[src/rtl/tagger_deadtime.sv]
// Per-channel deadtime filter for the tagger front end.
// Forwards edges one cycle late and blocks edges for a set time after each one it accepts.
module tagger_deadtime #(
   parameter int BITS = 1
) (
   input  logic            clk,
   input  logic            rst,
   input  logic [BITS-1:0] in_subtimes,
   input  logic            in_edge_detected,
   output logic [BITS-1:0] out_subtimes,
   output logic            out_edge_detected,
   input  logic [15:0]     conf_deadtime
);

   logic [15:0] cnt;
   logic        accept;

   // An edge passes only when no deadtime window is open
   always_comb begin
      accept = in_edge_detected && (cnt == 16'd0);
   end

   // Register outputs; open a new window on accept, else count an open window down to zero
   always_ff @(posedge clk) begin
      if (rst) begin
         out_edge_detected <= 1'b0;
         out_subtimes      <= '0;
         cnt               <= 16'd0;
      end else begin
         out_edge_detected <= accept;
         out_subtimes      <= in_subtimes;
         if (accept)
            cnt <= conf_deadtime;
         else if (cnt != 16'd0)
            cnt <= cnt - 16'd1;
      end
   end

endmodule

[config.mk]
export PLATFORM = asap7
export DESIGN_NAME = tagger_deadtime
export DESIGN_NICKNAME = d
export VERILOG_FILES = /design/src/rtl/tagger_deadtime.sv
export SDC_FILE = /design/constraint.sdc
export NUM_CORES = 1
export LEC_CHECK = 0
export ABC_AREA = 1
export BUFFER_PORTS_ARGS = -buffer_cell BUFx2_ASAP7_75t_R
export CORE_MARGIN = 2
export CORE_UTILIZATION = 60
export CORNER = WC
export CTS_CLUSTER_SIZE = 8
export DETAILED_ROUTE_END_ITERATION = 16
export PLACE_DENSITY = 0.91
export SYNTH_ARGS = -nofsm -noshare
export SYNTH_HDL_FRONTEND = slang
export SYNTH_SLANG_ARGS = --single-unit
[constraint.sdc]
# times in ps, capacitances in fF
create_clock -name clk -period 680 [get_ports clk]
set_input_delay 34 -clock clk [delete_from_list [all_inputs] [get_ports clk]]
set_output_delay 34 -clock clk [all_outputs]
set_load 2 [all_outputs]
* Yosys cells after proc, flatten, opt, wreduce, memory -nomap -nowiden *
Cells that the tools add are included.

storage, ports and cells
  register bits after elaboration = 18
  input bits = 20
  output and inout port bits = 2
  logic and storage cells = 10

operators by class
  reductions and logical operators = 4
  muxes and demuxes = 2
  add/subtract/negate cells = 1

operators with widths
  cell                   number
  $mux 16                2
  $logic_not 16->1       1
  $reduce_bool 16->1     1
  $sub 16x1->16 const B  1
  $reduce_bool 2->1      1
  $logic_and 1x1->1      1

* Longest topological paths before layout *
Gate-level depths: netlist (run 1).

  depth in word-level cells = 3
  gate-level depth with buffers = 8
  depth with buffers taken out = 8

* Least setup slack after synthesis (run 1) *
Ideal clock, no wire load.

  path type = register to register
  from = reg cnt[0]
  to = reg cnt[9]
  required time = 650.0 ps
  library setup time = 30.0 ps
  period minus slack after synthesis = 423.2 ps
  setup slack = 256.8 ps
  path buffers = 0
  stages on the path, launching flop included = 8
  data arrival time = 393.3 ps
  path through = DFFHQNx1 > NAND2x2 > NOR2x2 > NAND2x2 > NOR3x2 > AOI21x1 > INVx2 > NOR3x1

between the ends
  word-level cells in the longest chain between the ends = 3
  elaborated cells on any way between the ends = 7
  those cells by class = 1 x add/sub; 2 x mux; 4 x reduce/logical

ends and longest elaborated chain
  element                                                   line    text
  start: declaration                                        15      logic [15:0] cnt;
  start signal: assignment                                  33      cnt <= conf_deadtime;
  start signal: assignment                                  35      cnt <= cnt - 16'd1;
  $sub 16x1->16 / $logic_not 16->1 (equally long branches)  35, 20
  $mux 16 / $logic_and 1x1->1 (equally long branches)       34, 20
  $mux 16 / $reduce_bool 2->1 (equally long branches)       --

Parallel ways exist; a longest one is shown, timed or not. The select of a mux whose other input is x is not followed.
A chain may end at the register's enable or synchronous reset.

* Final worst setup path (run 1) *
  from = reg cnt[0]
  to = reg cnt[1]

Same word-level chain as after synthesis.

==> flow_summary_export.csv, run 1 <==
group,metric,value,unit
outcome,status,"finished clean",
place,dp_hpwl,272.2,um
die,io_pins,22,
yosys,syn_area_per_cell,0.1220,um2
sta,report.final.slew_viol_count,0,
drt,vias,1258,
sta,slew-limit-headroom,51.14,%
critical_path,crit_path_start_kind,"register",
sta,rsz0062_at_grt,"no",
critical_path,slowest_delay,113,ps
yosys,synthesis.area,17.82,um2
worst_hold_path,hp-start,"conf_deadtime[3]",
finish,seq_area,5.249,um2
sta,hold_violations,0,
die,dieWidth,9.449,um
critical_path,path_common_cell,"NAND2x2",
finish,area_growth,18.66,%
critical_path,path_class,"register to register",
drt,remaining_drc_errors,0,
run,maxCapViolations,0,
die,die_y,9.449,um
critical_path,crit_chain,"NAND2x2 > NOR2x2 > NAND2x2 > NOR2x1 > NAND2x1 > AND2x2 > OAI21x1 > INVx1",
sta,fin_skew,6.106,ps
finish,fill_cells,146,
critical_path,cp_max_fo,11,
global_route,grt_pass1_vias,1194,
cts,htree_levels,1,
critical_path,reg2reg_from,"cnt[0]",
cts,cts-buffers-inserted,3,
place,place_ws,181.6,ps
worst_hold_path,hold_path_class,"primary input to register",
worst_hold_path,worstHoldPathCells,4,
finish,drive_above_1_share,30.68,%
critical_path,crit_arrival,558,ps
finish,layout.nets,197,
sta,tightest_slew,156.3,ps
cts,cts_tree,"built",
finish,fin_cells,214,
yosys,ys_ff_latch,18,
cts,insertion_delay,69,ps
sta,max_freq,1983,MHz
cts,clk_pin_slew,51,ps
drt,drtPass1Iterations,2,
place,port_buffers,21,
critical_path,required,734,ps
pwr,power.density,7330,nW/um2
drt,first_iter_violations,25,
yosys,synth_fp_nets,166,
critical_path,reg2regPathDepth,8,
yosys,yosys.area.top_type,"DFFHQNx1",
cts,cts_sinks,18,
global_route,grt_max_degree,17,
pwr,cellLeakagePower,214.1,nW
die,num_rows,19,
critical_path,critPathSlowestCell,"DFFHQNx1",
yosys,synth_area_leaders,"DFFHQNx1 (29%), NAND2x1 (9.3%), OAI21x1 (8.5%), INVx1 (6.6%), NAND3x1 (6.3%)",
die,fp.dieArea,89.28,um2
drt,wl,332,um
finish,final_cell_mix,"BUFx2 (33), INVx1 (27), NAND2x1 (19)",
critical_path,r2r_end,"cnt[1]",
global_route,grt_remaining_overflow,0,
drt,wl_per_cell,1.551,um
critical_path,rrSetupSlack,176,ps
yosys,netlist_instances,146,
global_route,grt_usage,4.670,%
cts,post-cts-setup-buffer-count,0,
yosys,synth_top_area_share,29.46,%
worst_hold_path,min_to,"cnt[3]",
yosys,ys_warn_count,1,
sta,setup_viol,0,
drt,post_drt_via_cell_ratio,5.879,
place,dp_cells,201,
place,gp_congestion,0.5095,
sta,tns,0,ps
cts,root_buffer,"BUFx2",
finish,final_common_cell,"BUFx2",
sta,period_needed,504.3,ps
sta,fin_crit_sh,74.16,%
critical_path,cp-end-kind,"register",
cts,clk_path_buf_depth,2,
yosys,synth.distinct_cells,22,
finish,final_util,77.09,%
die,core_area,27.43,um2
global_route,grt_pass1_wl,542,um
finish,multi_input_area,11.02,um2
pwr,vdd_drop_max,3.934,mV
die,start_util,64.97,%
drt,ant_nets,0,
sta,setup_slack,175.7,ps
finish,diodes,0,
yosys,yosysSeqAreaShare,29.46,%
## power breakdown
group	total (mW)	switching, mW	internal [mW]	leakage (nW)
sequential	0.0456	0.00765	0.0378	49.0
combinational	0.0958	0.0537	0.0419	160
clock	0.0136	0.00800	0.00563	4.71
total	0.155	0.0693	0.0854	214
## stage by stage
| stage | hold WS, ps | total power [mW] | area, um2 |
|---|---|---|---|
| after detailed placement | 68.77 | 0.1413 | 20.15 |
| after global placement | 67.90 | 0.1393 | 20.15 |
| after global routing | 6.779 | 0.1608 | 21.14 |
| after CTS | 2.064 | 0.1548 | 21.07 |
| final | 11.34 | 0.1550 | 21.14 |
| after floorplan | 40.55 | 0.1325 | 17.82 |
## timing repair
action / in CTS / in global routing
resized for setup: 0 / 0
hold buffers: 8 / 1
endpoints found under the hold margin: 8 / 1
## routing by layer
| layer | wire, um | track usage (%) |
|---|---|---|
| M2 | 120 | 9.076 |
| M3 | 161 | 9.304 |
| M5 | 17 | 2.170 |
| M7 | 0 | 0 |
| M6 | 0 | 0 |
| M4 | 32 | 2.234 |
## synthesized netlist by cell type
library cell and number:
INVx1 27, NAND2x1 19, DFFHQNx1 18, OAI21x1 13
NOR2x1 12, AND3x1 9, NAND3x1 7, AND2x2 6
XOR2x2 6, NOR3x1 5, AO21x1 4, AOI21x1 4
BUFx2 3, AOI22x1 2, NAND2x2 2, NOR2x2 2
XNOR2x2 2, AOI221x1 1, BUFx3 1, INVx2 1
NOR3x2 1, OR3x1 1
## area by class of cell
type,instances,share of cell area [%]
Clock buffer,4,1.586
Multi-Input combinational cell,96,52.14
Tap cell,38,5.241
Timing Repair Buffer,30,10.34
Inverter,28,5.862
Sequential cell,18,24.83
## logic make-up after synthesis
kind of cell | synth area share, %
AND/OR/NAND/NOR | 38.79
AO/OA/AOI/OAI | 15.88
XOR/XNOR | 7.201
buffers and inverters | 8.674
flip-flops | 29.46
## flip-flops by register name, summed over array words and instances (netlist names)
signal             flops
out_edge_detected      1
out_subtimes           1
cnt                   16
## worst max path at each step
stage                 from      to  slack, ps  depth (start not counted)
finish              cnt[0]  cnt[1]        176                          8
global route        cnt[0]  cnt[1]        155                          8
CTS                 cnt[0]  cnt[1]        179                          8
detailed placement  cnt[0]  cnt[2]        182                          8
global placement    cnt[0]  cnt[1]        194                          8
floorplan           cnt[0]  cnt[9]        257                          7
## critical path, delay by kind of cell, from the launching register on
family	cells	cell delay, ps
compound gates	1	14
simple gates	6	339
flops	1	113
buf+inv	1	20
(Power assumes the default switching activity.)
==> run 2, diff against run 1 <==
--- a/config.mk
+++ b/config.mk
@@ -8,11 +8,11 @@
 export ABC_AREA = 1
 export BUFFER_PORTS_ARGS = -buffer_cell BUFx2_ASAP7_75t_R
 export CORE_MARGIN = 2
-export CORE_UTILIZATION = 60
+export CORE_UTILIZATION = 51
 export CORNER = WC
 export CTS_CLUSTER_SIZE = 8
 export DETAILED_ROUTE_END_ITERATION = 16
-export PLACE_DENSITY = 0.91
+export PLACE_DENSITY = 0.83
 export SYNTH_ARGS = -nofsm -noshare
 export SYNTH_HDL_FRONTEND = slang
 export SYNTH_SLANG_ARGS = --single-unit
==> constraint.sdc (replaced) <==
# times in ps, capacitances in fF
create_clock -name clk -period 420 [get_ports clk]
set_input_delay 21 -clock clk [delete_from_list [all_inputs] [get_ports clk]]
set_output_delay 21 -clock clk [all_outputs]
set_load 2 [all_outputs]
==> run 2 against run 1 <==
Clock skew shrank 0.97 ps. Routed wire length is 6.0% lower. Final area rose by 5.4%. Worst hold slack worse by 10 ps. Critical path depth stayed put. Combinational power up 77%. Core utilization decreased by 9.7 points. Sequential power rose by 54%. Global-route usage is 0.64 points lower. Cell count grew 7.0%. Register-to-register slack lost 150 ps. Critical endpoint is now cnt[10]. Largest cell class unchanged. Largest power group unchanged.
==> flow_summary_export.csv, run 2 (same netlist as run 1, synthesis figures left out) <==
group,metric,value,unit
pwr,vdd_drop_max,7.653,mV
place,dp_hpwl,263.1,um
finish,final_cell_mix,"BUFx2 (43), INVx1 (27), NAND2x1 (18), DFFHQNx1 (18), OAI21x1 (13)",
global_route,grt_pass1_wl,531,um
cts,clk_pin_slew,46,ps
finish,area_growth,25.04,%
place,dp_cells,213,
outcome,status,"finished clean",
drt,remaining_drc_errors,0,
cts,cts_tree,"built",
run,maxCapViolations,0,
critical_path,crit_path_start_kind,"register",
critical_path,cp_max_fo,8,
sta,tightest_slew,127.4,ps
cts,clk_path_buf_depth,2,
sta,period_needed,395.3,ps
finish,final_common_cell,"BUFx2",
pwr,cellLeakagePower,233.4,nW
global_route,grt_remaining_overflow,0,
cts,cts_sinks,18,
drt,wl,312,um
critical_path,critPathSlowestCell,"DFFHQNx1",
drt,first_iter_violations,28,
drt,vias,1229,
sta,max_freq,2530,MHz
die,core_area,33.07,um2
finish,diodes,0,
critical_path,crit_arrival,440,ps
die,num_rows,21,
pwr,power,0.2580,mW
die,fp.dieArea,98.21,um2
place,gp_congestion,0.5184,
drt,drtPass1Iterations,3,
drt,post_drt_via_cell_ratio,5.367,
die,dieWidth,9.910,um
finish,drive_above_1_share,35.83,%
global_route,grt_usage,4.027,%
cts,cts-buffers-inserted,3,
sta,fin_crit_sh,94.13,%
cts,insertion_delay,65,ps
drt,wl_per_cell,1.362,um
finish,top_register,"cnt",
sta,hold_violations,0,
worst_hold_path,hold_path_class,"primary input to register",
die,die_y,9.910,um
critical_path,required,465,ps
place,port_buffers,21,
drt,ant_nets,0,
cts,htree_levels,1,
finish,top_regs,"cnt: 16 flops, out_edge_detected: 1 flops, out_subtimes: 1 flops",
finish,layout.nets,209,
critical_path,cp-end-kind,"register",
cts,root_buffer,"BUFx2",
finish,fill_cells,169,
global_route,grt_pass1_vias,1254,
sta,fin_skew,5.134,ps
die,start_util,53.88,%
sta,slew-limit-headroom,60.18,%
finish,fin_cells,229,
critical_path,path_class,"register to register",
pwr,power.density,11580,nW/um2
die,io_pins,22,
sta,setup_viol,0,
finish,largest_reg_flops,16,
global_route,grt_max_degree,17,
sta,rsz0062_at_grt,"no",
critical_path,crit_chain,"NAND2x1 > NOR2x2 > NAND2x2 > NOR2x2 > BUFx6f > NAND2x1 > INVx1 > NOR3x1",
critical_path,slowest_delay,102,ps
sta,report.final.slew_viol_count,0,
run 2: worst max-delay path: cells and delay by family (launching register included):
kind / cells / cell delay [ps]
AND/OR/NAND/NOR: 6 / 199
buffers and inverters: 2 / 73
flip-flops: 1 / 102
run 2: report_power, final:
group	internal (mW)	switching [mW]	leakage, nW
Clock	0.00579	0.0117	2.83
Combinational	0.0767	0.0934	182
Sequential	0.0613	0.00888	49.0
Total	0.144	0.114	233
run 2: layer usage:
| metal | up-vias | global-route usage [%] | routed length, um |
|---|---|---|---|
| M3 | 39 | 8.081 | 146 |
| M6 | 0 | 0 | 0 |
| M1 | 539 | - | - |
| M4 | 14 | 1.803 | 24 |
| M5 | 0 | 1.417 | 14 |
| M2 | 637 | 8.318 | 125 |
| M7 | - | 0 | 0 |
run 2: worst paths after layout:
kind | startpoint | endpoint | slack, ps | cells after the start
worst min-delay path | conf_deadtime[5] | cnt[5] | 1 | 4
worst min register to register | cnt[7] | cnt[7] | 111 | 2
worst max register to register | cnt[3] | cnt[10] | 25 | 8
worst max-delay path | cnt[3] | cnt[10] | 25 | 8
run 2: layout make-up:
| class | instances | area (um2) | area share (%) |
|---|---|---|---|
| clock buffer | 3 | 0.2187 | 0.9817 |
| timing repair buffer | 42 | 3.208 | 14.40 |
| sequential | 18 | 5.249 | 23.56 |
| tap | 42 | 1.225 | 5.497 |
| inverter | 28 | 1.239 | 5.563 |
| multi-input combinational | 96 | 11.14 | 50.00 |
run 2: per-stage QoR:
step | TNS [ps] | utilization [%] | cell area [um2] | hold WS, ps | setup WS, ps
6_report | 0 | 67.37 | 22.28 | 1.129 | 24.67
5_1_grt | 0 | 67.37 | 22.28 | 2.915 | 6.406
4_1_cts | 0 | 66.80 | 22.09 | 1.356 | 3.956
3_5_place_dp | -37.60 | 63.27 | 20.92 | 56.42 | -9.998
3_3_place_gp | 0 | 63.27 | 20.92 | 55.24 | 0.2033
2_1_floorplan | 0 | - | 17.82 | 27.55 | 0.1108
run 2: what timing repair did:
item / CTS / global route
hold buffers: 11 / 0
gates cloned: 0 / 0
pin swaps: 1 / 0
endpoints found under the setup margin: 8 / 4
resized for setup: 0 / 2
setup buffers: 1 / 1
endpoints found under the hold margin: 12 / 0
==> run 3, diff against run 2 <==
--- a/config.mk
+++ b/config.mk
@@ -7,12 +7,14 @@
 export LEC_CHECK = 0
 export ABC_AREA = 1
 export BUFFER_PORTS_ARGS = -buffer_cell BUFx2_ASAP7_75t_R
+export CELL_PAD_IN_SITES_DETAIL_PLACEMENT = 1
+export CELL_PAD_IN_SITES_GLOBAL_PLACEMENT = 1
 export CORE_MARGIN = 2
-export CORE_UTILIZATION = 51
+export CORE_UTILIZATION = 40
 export CORNER = WC
 export CTS_CLUSTER_SIZE = 8
 export DETAILED_ROUTE_END_ITERATION = 16
-export PLACE_DENSITY = 0.83
+export PLACE_DENSITY = 0.84
 export SYNTH_ARGS = -nofsm -noshare
 export SYNTH_HDL_FRONTEND = slang
 export SYNTH_SLANG_ARGS = --single-unit
==> run 3 against run 2 <==
Sequential share of layout area fell by 0.82 points. Register-to-register slack got worse by 8 ps. Largest power group unchanged. Final area rose by 3.6%. Clock skew rose by 0.12 ps. Setup slack got worse by 7.6 ps. Die area rose by 16%. Routed wire length rose by 21%. Sequential cell count did not move. Critical path type unchanged. Critical path depth did not move. Worst hold slack improved by 4.5 ps. Combinational power barely moved. Highest routed layer unchanged.
==> flow_summary_export.csv, run 3 (same netlist as run 1, synthesis figures left out) <==
group,metric,value,unit
finish,diodes,0,
sta,report.final.slew_viol_count,0,
die,io_pins,22,
critical_path,path_class,"register to register",
pwr,vdd_drop_max,2.052,mV
place,gp_congestion,0.4979,
finish,multi_input_area,11.02,um2
place,port_buffers,21,
finish,top_register,"cnt",
die,fp.dieArea,113.9,um2
pwr,power,0.2617,mW
sta,tns,0,ps
drt,wl_per_cell,1.534,um
critical_path,crit_arrival,453,ps
worst_hold_path,hold_path_class,"primary input to register",
finish,layout.nets,221,
pwr,power.density,11340,nW/um2
die,dieWidth,10.67,um
cts,cts-buffers-inserted,3,
drt,first_iter_violations,7,
critical_path,cp-end-kind,"register",
cts,clk_pin_slew,46,ps
global_route,grt_usage,4.265,%
finish,final_util,54.06,%
die,num_rows,24,
critical_path,crit_path_start_kind,"register",
sta,slew-limit-headroom,61.23,%
finish,final_cell_mix,"BUFx2 (56), INVx1 (27), NAND2x1 (19)",
drt,vias,1298,
drt,wl_m4,30,um
cts,cts_resized,0,
drt,post_drt_via_cell_ratio,5.255,
critical_path,reg2regPathDepth,8,
finish,final_area,23.08,um2
finish,fill_cells,342,
finish,seq_area,5.249,um2
place,dp_cells,220,
place,place_ws,7.946,ps
sta,period_needed,402.9,ps
global_route,grt_max_degree,17,
sta,setup_slack,17.07,ps
drt,drtPass1Iterations,2,
drt,wl_m3,190,um
place,dp_hpwl,299.2,um
worst_hold_path,min_to,"cnt[15]",
global_route,grt_pass1_vias,1309,
critical_path,cp_max_fo,9,
sta,tightest_slew,124.1,ps
finish,final_common_cell,"BUFx2",
sta,holdWs,5.579,ps
drt,m2_length,143,um
critical_path,rrSetupSlack,17,ps
sta,hold_violations,0,
global_route,grt_remaining_overflow,0,
finish,top_regs,"cnt: 16 flops, out_edge_detected: 1 flops, out_subtimes: 1 flops",
critical_path,required,470,ps
sta,fin_skew,5.259,ps
die,start_util,41.74,%
finish,area_growth,29.54,%
die,die_y,10.67,um
cts,root_buffer,"BUFx2",
cts,cts_tree,"built",
worst_hold_path,worstHoldPathCells,4,
drt,ant_nets,0,
pwr,cellLeakagePower,241.9,nW
run,maxCapViolations,0,
sta,fin_crit_sh,95.94,%
critical_path,reg2reg_from,"cnt[7]",
cts,htree_levels,1,
worst_hold_path,hp-start,"conf_deadtime[15]",
drt,remaining_drc_errors,0,
cts,cts_sinks,18,
die,core_area,42.69,um2
cts,insertion_delay,67,ps
cts,clk_path_buf_depth,2,
finish,drive_above_1_share,38.69,%
critical_path,r2r_end,"cnt[6]",
finish,largest_reg_flops,16,
sta,max_freq,2482,MHz
sta,setup_viol,0,
finish,fin_cells,247,
outcome,status,"finished clean",
drt,wl,379,um
place,place_area,21.11,um2
global_route,grt_pass1_wl,600,um
## run 3: cell count changes in the layout (fill, tap and decap cells not counted), sizes merged
cell	change
BUF	+12
## run 3: layout make-up
cell class | count | share of cell area, %
multi-input combinational | 96 | 47.76
clock buffer | 3 | 0.9476
inverter | 28 | 5.370
sequential | 18 | 22.74
tap | 48 | 6.064
timing repair buffer | 54 | 17.12
## run 3: worst max path at each step
stage / from / depth (start not counted) / end / slack (ps)
detailed placement: cnt[6] / 8 / cnt[10] / 8
CTS: cnt[9] / 8 / cnt[13] / 3
floorplan: cnt[0] / 7 / cnt[9] / 0.1
global route: cnt[7] / 8 / cnt[6] / -2
finish: cnt[7] / 8 / cnt[6] / 17
global placement: cnt[10] / 8 / cnt[9] / 18
## run 3: critical path: stages, from the launching register on
cell and delay, ps:
DFFHQNx1 94, NAND2x1 42, NOR2x2 37, NAND2x2 37, NOR2x1 36, BUFx3 49, NAND2x1 32, INVx1 32
NOR3x1 24
## run 3: layer usage
metal	GRT usage [%]	vias to the layer above	share of wire, %
M1	-	562	-
M2	8.218	686	38
M3	8.662	36	50
M4	1.934	14	7.9
M5	1.954	0	4.2
M6	0	0	0
M7	0	-	0
## run 3: timing repair
action                                  CTS  global route
endpoints found under the setup margin    0            10
hold endpoints to repair                 14             4
setup buffers                             0             7
hold buffers                             13             4
## run 3: report_power, final
part / switching [mW] / internal (mW) / leakage, nW
clock network: 0.0119 / 0.00579 / 2.83
registers: 0.00952 / 0.0613 / 49.0
logic: 0.0931 / 0.0797 / 190
